File: src/rtl/ddfs_phase_accumulator.sv
// Phase accumulator for the lock-in DDFS: advances phase by the active tuning word on each
// sample tick, drives the sine/cosine LUT address and tracks the LUT's one-cycle read latency.
module ddfs_phase_accumulator #(
  parameter int ACC_WIDTH   = 32,
  parameter int LUT_DEPTH   = 10,
  parameter int SYNC_UPDATE = 1
) (
  input  logic                 clk,
  input  logic                 rst_n,
  input  logic                 enable,
  input  logic                 sample_tick,
  input  logic                 phase_clear,
  input  logic [ACC_WIDTH-1:0] ftw_in,
  input  logic                 ftw_valid,
  output logic                 ftw_ready,
  output logic [ACC_WIDTH-1:0] ftw_active,
  output logic [LUT_DEPTH-1:0] addr_out,
  output logic                 addr_valid,
  output logic                 lut_data_valid,
  output logic                 wrap_pulse
);

  typedef enum logic [1:0] {
    ST_IDLE = 2'd0,
    ST_RUN  = 2'd1,
    ST_PEND = 2'd2
  } state_t;

  state_t               state_q, state_d;
  logic [ACC_WIDTH-1:0] acc_q, acc_d;
  logic [ACC_WIDTH-1:0] ftw_active_q, ftw_active_d;
  logic [ACC_WIDTH-1:0] ftw_pend_q, ftw_pend_d;
  logic [LUT_DEPTH-1:0] addr_q, addr_d;
  logic                 addr_valid_q, addr_valid_d;
  logic                 lut_data_valid_q, lut_data_valid_d;
  logic                 wrap_q, wrap_d;

  logic [ACC_WIDTH:0]   sum;
  logic                 accept;
  logic                 defer;

  assign sum    = {1'b0, acc_q} + {1'b0, ftw_active_q};
  assign accept = ftw_valid && ftw_ready;
  // Deferring only matters while running on a nonzero word; otherwise there is no phase to keep.
  assign defer  = (SYNC_UPDATE != 0) && enable && (ftw_active_q != '0);

  always_comb begin
    state_d          = state_q;
    acc_d            = acc_q;
    ftw_active_d     = ftw_active_q;
    ftw_pend_d       = ftw_pend_q;
    addr_d           = addr_q;
    addr_valid_d     = 1'b0;
    wrap_d           = 1'b0;
    lut_data_valid_d = addr_valid_q;

    if (!enable) begin
      state_d = ST_IDLE;
      if (state_q == ST_PEND) ftw_active_d = ftw_pend_q;
      if (phase_clear) acc_d = '0;
    end else begin
      state_d = (state_q == ST_PEND) ? ST_PEND : ST_RUN;
      if (phase_clear) begin
        acc_d = '0;
        if (state_q == ST_PEND) begin
          ftw_active_d = ftw_pend_q;
          state_d      = ST_RUN;
        end
      end else if (sample_tick) begin
        addr_d       = acc_q[ACC_WIDTH-1 -: LUT_DEPTH];
        acc_d        = sum[ACC_WIDTH-1:0];
        addr_valid_d = 1'b1;
        wrap_d       = sum[ACC_WIDTH];
        if (state_q == ST_PEND && sum[ACC_WIDTH]) begin
          ftw_active_d = ftw_pend_q;
          state_d      = ST_RUN;
        end
      end
    end

    // accept is impossible in PEND, so this never collides with a pending release.
    if (accept) begin
      if (defer) begin
        ftw_pend_d = ftw_in;
        state_d    = ST_PEND;
      end else begin
        ftw_active_d = ftw_in;
      end
    end
  end

  always_ff @(posedge clk) begin
    if (!rst_n) begin
      state_q          <= ST_IDLE;
      acc_q            <= '0;
      ftw_active_q     <= '0;
      ftw_pend_q       <= '0;
      addr_q           <= '0;
      addr_valid_q     <= 1'b0;
      lut_data_valid_q <= 1'b0;
      wrap_q           <= 1'b0;
    end else begin
      state_q          <= state_d;
      acc_q            <= acc_d;
      ftw_active_q     <= ftw_active_d;
      ftw_pend_q       <= ftw_pend_d;
      addr_q           <= addr_d;
      addr_valid_q     <= addr_valid_d;
      lut_data_valid_q <= lut_data_valid_d;
      wrap_q           <= wrap_d;
    end
  end

  assign ftw_ready      = (state_q != ST_PEND);
  assign ftw_active     = ftw_active_q;
  assign addr_out       = addr_q;
  assign addr_valid     = addr_valid_q;
  assign lut_data_valid = lut_data_valid_q;
  assign wrap_pulse     = wrap_q;

endmodule

File: config.mk
export PLATFORM = ihp-sg13g2
export DESIGN_NAME = ddfs_phase_accumulator
export DESIGN_NICKNAME = d
export VERILOG_FILES = /design/src/rtl/ddfs_phase_accumulator.sv
export SDC_FILE = /design/constraint.sdc
export NUM_CORES = 1
export LEC_CHECK = 0
export BUFFER_PORTS_ARGS = -buffer_cell sg13g2_buf_2
export CORE_UTILIZATION = 61
export CTS_BUF_LIST = sg13g2_buf_8
export DETAILED_ROUTE_END_ITERATION = 10
export PLACE_DENSITY_LB_ADDON = 0.15
export SLEW_MARGIN = 20
export SYNTH_ARGS = -nofsm -noshare
export SYNTH_HDL_FRONTEND = slang
export SYNTH_SLANG_ARGS = --single-unit
File: constraint.sdc
create_clock -name clk -period 2.15 [get_ports clk]
set_input_delay 0.215 -clock clk [delete_from_list [all_inputs] [get_ports clk]]
set_output_delay 0.215 -clock clk [all_outputs]
set_load 0.01 [all_outputs]
==> out/results.tsv, run 1 <==
metric	value	unit
CTS tree	done	
crit path cell chain	a22oi_1 > a221oi_1 > or3_1 > a21o_1 > o21ai_1 > a22oi_1 > a221oi_1 > and4_1 > nor2_2 > buf_8 > buf_4 > a21oi_2 > a21oi_2	
cell at the slowest stage of the critical path	and4_1	
first-pass GRT wire length	41300	um
GR Layer Usage Metal3	0.178	
die height	183	um
#FFs+latches synth	111	
max-fanout violation count	1	
RSZ-0062 raised after global routing	true	
IO Count	84	
drt via density	5.80	
Fin Hold WS	0.188	ns
VDD IR max	0.00458	V
post-route setup TNS	0	ns
Final WS setup	0.120	ns
Hold Crit Class	input port to flop	
Sequential Power Share	0.654	
GR peak layer	Metal2	
Buffers on Ports	83	
Gate power share	0.108	
worst r2r src	acc_q[0]	
Final Util	0.724	
fmax	493	MHz
sw frac	0.187	
Int Pwr	3.68	mW
share of layout cells above drive strength 1	0.184	
well-tap cell count	0	
critical path launch point type	flop	
top-count cell post-synth	dfrbpq_1	
register area share after synthesis	0.404	
Synth top area share	0.404	
critical path's largest stage delay	0.22	ns
initial antenna violation count	0	
Placer Congestion	0.499	
starting density of the core	0.633	
remaining global-route overflow	0	
H-tree depth	4	
Clk pwr share	0.237	
initial DRC count	292	
Setup CP Type	flop to flop	
pwr dens	294	nW/um2
critical path endpoint category	flop	
Area contributors post-synth	dfrbpq_1 40%, o21ai_1 7.1%, a21oi_2 6.5%	
gr usage total	0.105	
Global Route Metal2 Usage	0.248	
clock-pin slew on the worst setup and hold paths	0.04	ns
Clock Latency Late Sink	0.24	ns
Core ar.	21200	um2
DRT Wirelength	26100	um
Crit Path Max Fanout	8	
Syn. warnings	1	
fin cells	1091	
Max Cap Violations	0	
switching power	846	uW
Setup-failing EPs final	0	
Final Hold Violating Endpoints	0	
WP data required	2.26	ns
Die Width	183	um
Post-DRT Antenna Nets	0	
Least-Margin Pin Slew	0.377	ns
ant diodes	0	
# rows	38	
Nets	1130	
number of global-route vias before repair	6645	
via count	6328	
Critical R2R Capture	ftw_active[2]	
Cell variety after synth	33	
Post-CTS Hold Fix Bufs	0	
DR DRC count	0	
clk buf depth	2	
failing checks	max-fanout violations	
hold endpoint	state_q[0]	
area leader, netlist	dfrbpq_1	
Cells after Synth	874	
synth-to-layout area growth	14.4	%
Die ar.	33700	um2
post-DP HPWL	20800	um
WHS Path Cells	3	
WL/cell	23.9	um
Tcrit/Tclk final	0.944	
Metal4 GRT Util	0.00173	
synthesized area	13400	um2
Place WS	0.0355	ns
clk sinks	111	
DRT Pass-1 Iters	4	
Final Max Tran Viols	0	
total CTS buffers	17	
Pleak	445	nW
Synth Area per Inst	15.4	um2
Data arrival, critical path	2.14	ns
Reg2Reg Setup Slack	0.12	ns
Period minus WS final	2.03	ns
hold_sp	enable	
Crit path max-delay family	compound AO/OA/AOI/OAI gates	
Synth Flop Type	dfrbpq_1	
CP bufs+invs	2	
worst reg2reg path depth	13	
Relative slew margins	0.850	
Worst Skew	0.00849	ns
synth cell count leaders	111 x dfrbpq_1, 105 x o21ai_1, 73 x buf_1, 69 x nor2_1, 60 x a21oi_2	
largest net degree at the start of global routing	17	
root buffer cell	buf_8	
status	finished with violations	
Cells after DPL	1066	
worst max-delay path by stage:
stage | depth (start not counted) | slack [ns] | from | to
floorplan | 16 | 0.14 | ftw_active[15] | ftw_active[0]
global placement | 12 | 0.1 | ftw_active[15] | ftw_active[2]
detailed placement | 12 | 0.04 | acc_q[13] | ftw_active[4]
CTS | 12 | 0.02 | acc_q[13] | ftw_active[5]
global route | 11 | -0.03 | acc_q[0] | acc_q[23]
finish | 13 | 0.12 | acc_q[0] | ftw_active[2]
state kept, by name, summed over array words and instances (netlist names):
name,cells
acc_q,32
ftw_active,32
ftw_pend_q,32
addr_out,10
state_q,2
addr_valid,1
lut_data_valid,1
wrap_pulse,1
what timing repair did:
action / 4_1_cts / 5_1_grt
setup endpoints to repair: 0 / 35
resized for setup: 0 / 25
setup buffers: 0 / 7
cell type report:
| type | count | area, um2 |
|---|---|---|
| clock buffer | 17 | 401 |
| clock inverter | 1 | 5.44 |
| fill | 1026 | 5850 |
| inverter | 22 | 120 |
| multi-input combinational | 639 | 6940 |
| sequential | 111 | 5450 |
| tie | 111 | 806 |
| timing repair buffer | 190 | 1660 |
logic make-up after synthesis:
logic type             Yosys count  share of synthesized area
AO/OA/AOI/OAI                  244                      0.199
XOR/XNOR                        56                     0.0605
buffers and inverters          123                     0.0811
flip-flops                     111                      0.404
multiplexers                    43                     0.0580
other                            1                   0.000540
AND/OR/NAND/NOR                296                      0.197
power by group through the flow:
stage	Sequential, mW	Clock [mW]	Combinational [mW]
CTS	2.96	1.10	0.479
floorplan	2.95	0	0.358
detailed placement	2.99	0	0.475
global placement	2.99	0	0.468
finish	2.96	1.07	0.491
global route	2.97	1.17	0.544
worst min-delay path, cell delays in order:
cell     delay (ns)
buf_2          0.10
nand2_1        0.05
nor3_1         0.03
metal layers:
| metal | vias up | wire length [um] |
|---|---|---|
| Metal2 | 2783 | 13300 |
| Metal3 | 139 | 12000 |
| Metal5 | - | 0 |
| Metal1 | 3406 | - |
| Metal4 | 0 | 801 |
layout by cell type (no fill, tap or decap), drive strengths merged, types with 7 or more instances in the layout:
cell    instances
buf           207
tiehi         111
dfrbpq        111
o21ai         105
a21oi         103
nor2           71
and2           53
nand2          46
mux2           43
xnor2          39
nor3           27
inv            23
nand3          22
xor2           17
nor4           16
or2            13
a22oi          12
a221oi         12
a21o           12
nand4          12
or3             9
and3            9
nand3b          7
per-stage QoR:
stage,power [mW],cell area [um2]
after floorplan,3.31,14200
after global placement,3.45,14800
after detailed placement,3.46,14800
after CTS,4.54,15300
after global routing,4.69,15400
final,4.53,15400
(Power assumes the default switching activity.)
==> run 2: changes to the inputs <==
--- a/config.mk
+++ b/config.mk
@@ -9,6 +9,7 @@
 export CORE_UTILIZATION = 61
 export CTS_BUF_LIST = sg13g2_buf_8
 export DETAILED_ROUTE_END_ITERATION = 10
+export GPL_TIMING_DRIVEN = 0
 export PLACE_DENSITY_LB_ADDON = 0.15
 export SLEW_MARGIN = 20
 export SYNTH_ARGS = -nofsm -noshare
==> run 2 against run 1 <==
Effect of this change:
- critical path type unchanged
- critical path depth is 3 higher
- the run ends with max-fanout violations, negative setup slack unresolved
- fmax is 9.8% lower
- final area grew 6.5%
- critical endpoint is now ftw_active[16]
- combinational power grew 22%
==> out/results.tsv, run 2 (same netlist as run 1, synthesis figures left out) <==
metric	value	unit	change
status	finished with violations		
failing checks	max-fanout violations, negative setup slack		
Clock Latency Late Sink	0.24	ns	about the same
DR WL Metal3	12300	um	+3.2%
Die ar.	33700	um2	unchanged
Setup CP Type	flop to flop		
DRT Wirelength	29500	um	+13%
critical path endpoint category	flop		
clock-pin slew on the worst setup and hold paths	0.03	ns	about the same
Crit path max-delay family	compound AO/OA/AOI/OAI gates		
hold endpoint	ftw_active[19]		
Max Cap Violations	0		unchanged
remaining global-route overflow	0		unchanged
Critical R2R Capture	ftw_active[16]		
ant diodes	0		unchanged
Reg2Reg Setup Slack	-0.1	ns	-0.22 ns
Pleak	411	nW	-7.7%
Int Pwr	3.73	mW	+1.3%
Final Max Tran Viols	0		unchanged
crit path cell chain	a22oi_1 > o21ai_1 > a221oi_1 > nand2_1 > o21ai_1 > buf_2 > a22oi_1 > buf_4 > a221oi_1 > and4_1 > buf_8 > nor2_2 > buf_8 > buf_16 > a21oi_2 > a21oi_2		
root buffer cell	buf_8		
fin cells	1164		+6.7%
Clk pwr share	0.233		-0.004
Nets	1203		+6.5%
sw frac	0.191		+0.00450
max-fanout violation count	1		unchanged
gr usage total	0.118		+0.0132
Multi-input gate area	7020	um2	+1.2%
clk sinks	111		unchanged
Core ar.	21200	um2	unchanged
post-DP HPWL	22500	um	+8.1%
Data arrival, critical path	2.37	ns	+0.23 ns
Least-Margin Pin Slew	0.384	ns	+0.00680 ns
DR DRC count	0		unchanged
Post-DRT Antenna Nets	0		unchanged
critical path's largest stage delay	0.24	ns	+0.02 ns
number of global-route vias before repair	6922		+4.2%
RSZ-0062 raised after global routing	true		
switching power	883	uW	+4.3%
CTS tree	done		
worst reg2reg path depth	16		+3
worst r2r src	ftw_active[15]		
WP data required	2.27	ns	about the same
first-pass GRT wire length	45800	um	+11%
CP bufs+invs	5		+3
Post-CTS Hold Fix Bufs	0		unchanged
largest net degree at the start of global routing	17		unchanged
synth-to-layout area growth	21.9	%	
Placer Congestion	0.501		+0.28%
drt via density	5.95		+2.5%
starting density of the core	0.633		unchanged
Buffers on Ports	81		-2.4%
Tcrit/Tclk final	1.05		+0.102
routed wl Metal4	1310	um	+63%
VDD IR max	0.00635	V	+39%
initial antenna violation count	0		unchanged
Die Width	183	um	unchanged
share of layout cells above drive strength 1	0.204		+0.0194
post-route setup TNS	-2.04	ns	-2.04 ns
Gate power share	0.130		+0.022
total CTS buffers	17		unchanged
WL/cell	25.4	um	+6.2%
Cells after DPL	1111		+4.2%
clk buf depth	2		unchanged
IO Count	84		unchanged
most frequent cells in the layout	136 x buf_1, 111 x tiehi, 105 x o21ai_1		
Period minus WS final	2.25	ns	+0.219 ns
fill count	914		-11%
cell at the slowest stage of the critical path	dfrbpq_2		
Metal2 WL	15800	um	+19%
WHS Path Cells	3		unchanged
initial DRC count	423		+45%
Relative slew margins	0.847		-0.00271
H-tree depth	4		unchanged
critical path launch point type	flop		
Hold Crit Class	input port to flop		
Final WS setup	-0.0988	ns	-0.219 ns
Sequential Power Share	0.637		-0.017
Setup-failing EPs final	30		+30
pwr dens	282	nW/um2	-4.4%
via count	6921		+9.4%
Worst Skew	0.00415	ns	-0.00434 ns
Final Hold Violating Endpoints	0		unchanged
well-tap cell count	0		unchanged
most common cell after layout, fill and taps aside	buf_1		
Register Area	5460	um2	about the same
die height	183	um	unchanged
Crit Path Max Fanout	8		unchanged
Crit. Startpoint	ftw_active[15]		
DRT Pass-1 Iters	4		unchanged
# rows	38		unchanged
hold_sp	ftw_in[19]		
fmax	445	MHz	-9.8%
[run 2: layout make-up]
class                           instances  share of cell area
Buffer                                 93              0.0534
Timing Repair Buffer                  170               0.104
Multi-Input combinational cell        639               0.429
Sequential cell                       111               0.333
Tie cell                              111              0.0492
Clock inverter                          1            0.000332
Inverter                               22             0.00731
Clock buffer                           17              0.0245
[run 2: power by group through the flow]
stage                     clock (mW)  combinational [mW]  sequential (mW)
after floorplan                    0               0.358             2.95
after global routing            1.16               0.654             2.94
after detailed placement           0               0.546             2.96
after global placement             0               0.508             2.95
after CTS                       1.09               0.577             2.93
final                           1.07               0.599             2.94
[run 2: how the worst max path moves through the flow]
| stage | endpoint | cells past startpoint |
|---|---|---|
| finish | ftw_active[16] | 16 |
| global route | ftw_active[16] | 16 |
| CTS | ftw_active[2] | 18 |
| detailed placement | ftw_active[2] | 18 |
| global placement | ftw_active[30] | 16 |
| floorplan | ftw_active[0] | 16 |
[run 2: per-layer routing]
layer	vias to the layer above	global-route usage	share of wire
Metal5	-	0	0.00098
Metal4	2	0.00253	0.044
Metal3	223	0.178	0.42
Metal2	3134	0.307	0.54
Metal1	3562	-	-
[run 2: through the flow]
stage	power [mW]	area [um2]	hold WS [ns]	utilization	setup slack, ns
after floorplan	3.31	14200	0.287	-	0.141
after global placement	3.46	15000	0.272	0.705	-0.131
after detailed placement	3.50	15300	0.275	0.721	-0.603
after CTS	4.60	16100	0.179	0.760	0.000208
after global routing	4.76	16400	0.170	0.772	-0.225
final	4.61	16400	0.197	0.772	-0.0988
[run 2: timing repair]
action	CTS	global route
gates resized for setup	54	27
endpoints found under the setup margin	43	62
setup buffers	26	19
pin swaps	30	61
[run 2: worst min-delay path, delay by kind of cell]
family	cells	cell delay (ns)
buffers and inverters	1	0.07
AO/OA/AOI/OAI	2	0.12
==> run 3: changes to the inputs <==
--- a/config.mk
+++ b/config.mk
@@ -5,6 +5,7 @@
 export SDC_FILE = /design/constraint.sdc
 export NUM_CORES = 1
 export LEC_CHECK = 0
+export ABC_AREA = 1
 export BUFFER_PORTS_ARGS = -buffer_cell sg13g2_buf_2
 export CORE_UTILIZATION = 61
 export CTS_BUF_LIST = sg13g2_buf_8
==> run 3 against run 2 <==
Effect of this change:
- the run still ends with max-fanout violations, negative setup slack unresolved
- critical path type unchanged
- flip-flop and latch count did not move
- first-iteration DRC count is 48% higher
- sequential share of layout area fell by 2.2 points
- sequential power rose by 2%
- fmax fell by 29%
- register-to-register slack got worse by 0.92 ns
- highest routed layer unchanged
- count of clock-buffer cells in the layout stayed put
- non-clock buffer count grew 55
==> out/results.tsv, run 3 <==
metric	value	unit	change
Data arrival, critical path	3.28	ns	+0.91 ns
Relative slew margins	0.875		+0.0283
top-count cell post-synth	nand2_1		
Tcrit/Tclk final	1.47		+0.426
Post-DRT Antenna Nets	0		unchanged
VDD IR max	0.00351	V	-45%
Clock Latency Late Sink	0.24	ns	about the same
Period minus WS final	3.16	ns	+0.916 ns
DRT Wirelength	34200	um	+16%
Syn. warnings	1		unchanged
most used cell, CP	nand2_2		
initial antenna violation count	0		unchanged
status	finished with violations		
DRT Pass-1 Iters	4		unchanged
share of layout cells above drive strength 1	0.250		+0.0461
Final WS setup	-1.01	ns	-0.916 ns
initial DRC count	626		+48%
Area contributors post-synth	dfrbpq_1 39%, nand2_1 11%, a21oi_1 9.5%		
max-fanout violation count	1		unchanged
total CTS buffers	17		unchanged
failing checks	max-fanout violations, negative setup slack		
most frequent cells in the layout	186 x buf_1, 178 x nand2_1, 149 x inv_1		
Max Cap Violations	0		unchanged
GR Layer Usage Metal3	0.193		+0.0154
Worst Skew	0.00634	ns	+0.00219 ns
Die Width	186	um	+1.1%
H-tree depth	4		unchanged
RSZ-0062 raised after global routing	true		
Hold Crit Class	input port to flop		
Synth top area share	0.393		-0.0111
largest net degree at the start of global routing	17		unchanged
Placer Congestion	0.494		-1.3%
clk sinks	111		unchanged
GR peak layer	Metal2		
Cells after DPL	1301		+17%
area leader, netlist	dfrbpq_1		
synth-to-layout area growth	26.8	%	
Place WS	-0.989	ns	-0.387 ns
post-DP HPWL	23400	um	+3.9%
Synth Flop Type	dfrbpq_1		
# rows	39		+2.6%
synth cell count leaders	202 x nand2_1, 145 x a21oi_1, 138 x inv_1, 111 x dfrbpq_1, 88 x nand2_2		
first-pass GRT wire length	52800	um	+15%
critical path's largest stage delay	0.19	ns	-0.05 ns
fill count	915		+0.11%
critical path launch point type	flop		
Final Max Tran Viols	0		unchanged
critical path endpoint category	flop		
register area share after synthesis	0.393		-0.0111
fin cells	1466		+26%
Multi-input gate area	7000	um2	-0.28%
die height	186	um	+1.1%
Nets	1492		+24%
drt via density	5.62		-5.5%
Final Hold Violating Endpoints	0		unchanged
via count	8240		+19%
remaining global-route overflow	0		unchanged
#FFs+latches synth	111		unchanged
WP data required	2.26	ns	about the same
Setup CP Type	flop to flop		
IO Count	84		unchanged
Die ar.	34400	um2	+2.3%
clock-pin slew on the worst setup and hold paths	0.03	ns	about the same
pwr dens	270	nW/um2	-4.1%
fmax	316	MHz	-29%
Cell variety after synth	29		-12%
root buffer cell	buf_8		
Crit Path Max Fanout	8		unchanged
most common cell after layout, fill and taps aside	buf_1		
Metal4 GRT Util	0.0216		+0.0191
gr usage total	0.135		+0.0165
starting density of the core	0.624		-0.00905
CTS tree	done		
Pleak	412	nW	+0.33%
Register Area	5450	um2	about the same
well-tap cell count	0		unchanged
Post-CTS Hold Fix Bufs	0		unchanged
Global Route Metal2 Usage	0.342		+0.0354
DR DRC count	0		unchanged
Buffers on Ports	82		+1.2%
Setup-failing EPs final	52		+73%
post-route setup TNS	-39.79	ns	-37.75 ns
Cells after Synth	1060		+21%
Synth Area per Inst	13.0	um2	-15%
ant diodes	0		unchanged
Least-Margin Pin Slew	0.313	ns	-0.0709 ns
WL/cell	23.3	um	-8.0%
number of global-route vias before repair	7968		+15%
Core ar.	22100	um2	+4.3%
clk buf depth	2		unchanged
cell at the slowest stage of the critical path	dfrbpq_2		
synthesized area	13800	um2	+2.8%
-- run 3: metrics by stage --
stage / hold WS, ns / instance area (um2) / power, mW / util
2_1_floorplan: 0.273 / 14700 / 3.39 / -
3_3_place_gp: 0.265 / 15400 / 3.56 / 0.697
3_5_place_dp: 0.265 / 15800 / 3.60 / 0.713
4_1_cts: 0.112 / 17400 / 4.72 / 0.785
5_1_grt: 0.108 / 17500 / 4.90 / 0.791
6_report: 0.129 / 17500 / 4.73 / 0.791
-- run 3: what timing repair did --
action,4_1_cts,5_1_grt
pin swaps,14,22
setup buffers,129,76
hold endpoints to repair,0,0
setup endpoints to repair,44,59
gates resized for setup,32,36
-- run 3: cells by family after synthesis --
| family | synth area share |
|---|---|
| other | 0.000525 |
| buffers and inverters | 0.107 |
| AO/OA/AOI/OAI | 0.184 |
| AND/OR/NAND/NOR | 0.310 |
| flip-flops | 0.393 |
| XOR/XNOR | 0.00525 |
-- run 3: final cells by class --
type / instances / share of cell area
Tie cell: 111 / 0.0460
Buffer: 52 / 0.0396
Inverter: 140 / 0.0444
Multi-Input combinational cell: 755 / 0.400
Timing Repair Buffer: 266 / 0.132
Clock buffer: 17 / 0.0229
Sequential cell: 111 / 0.311
Clock inverter: 14 / 0.00435
-- run 3: power by group --
group / total [mW] / internal, mW / switching [mW]
logic: 0.601 / 0.231 / 0.370
clock network: 1.13 / 0.598 / 0.534
registers: 3.00 / 2.92 / 0.0746
total: 4.73 / 3.75 / 0.978
-- run 3: final timing paths --
| check | from | to | slack (ns) | depth (start not counted) |
|---|---|---|---|---|
| worst max-delay path | acc_q[0] | ftw_active[17] | -1.01 | 37 |
| worst min-delay path | rst_n | addr_out[0] | 0.13 | 3 |
| worst max register to register | acc_q[0] | ftw_active[17] | -1.01 | 37 |
| worst min register to register | addr_valid | lut_data_valid | 0.27 | 2 |
-- run 3: worst max-delay path, delay by kind of cell (launching register included) --
kind | cells | cell delay [ns]
AND/OR/NAND/NOR | 31 | 2.17
AO/OA/AOI/OAI | 3 | 0.40
buffers and inverters | 3 | 0.28
flip-flops | 1 | 0.19
-- run 3: routing by layer --
metal,wire [um],up-vias
Metal5,59,-
Metal2,17400,3652
Metal3,13600,449
Metal4,3140,6
Metal1,-,4133
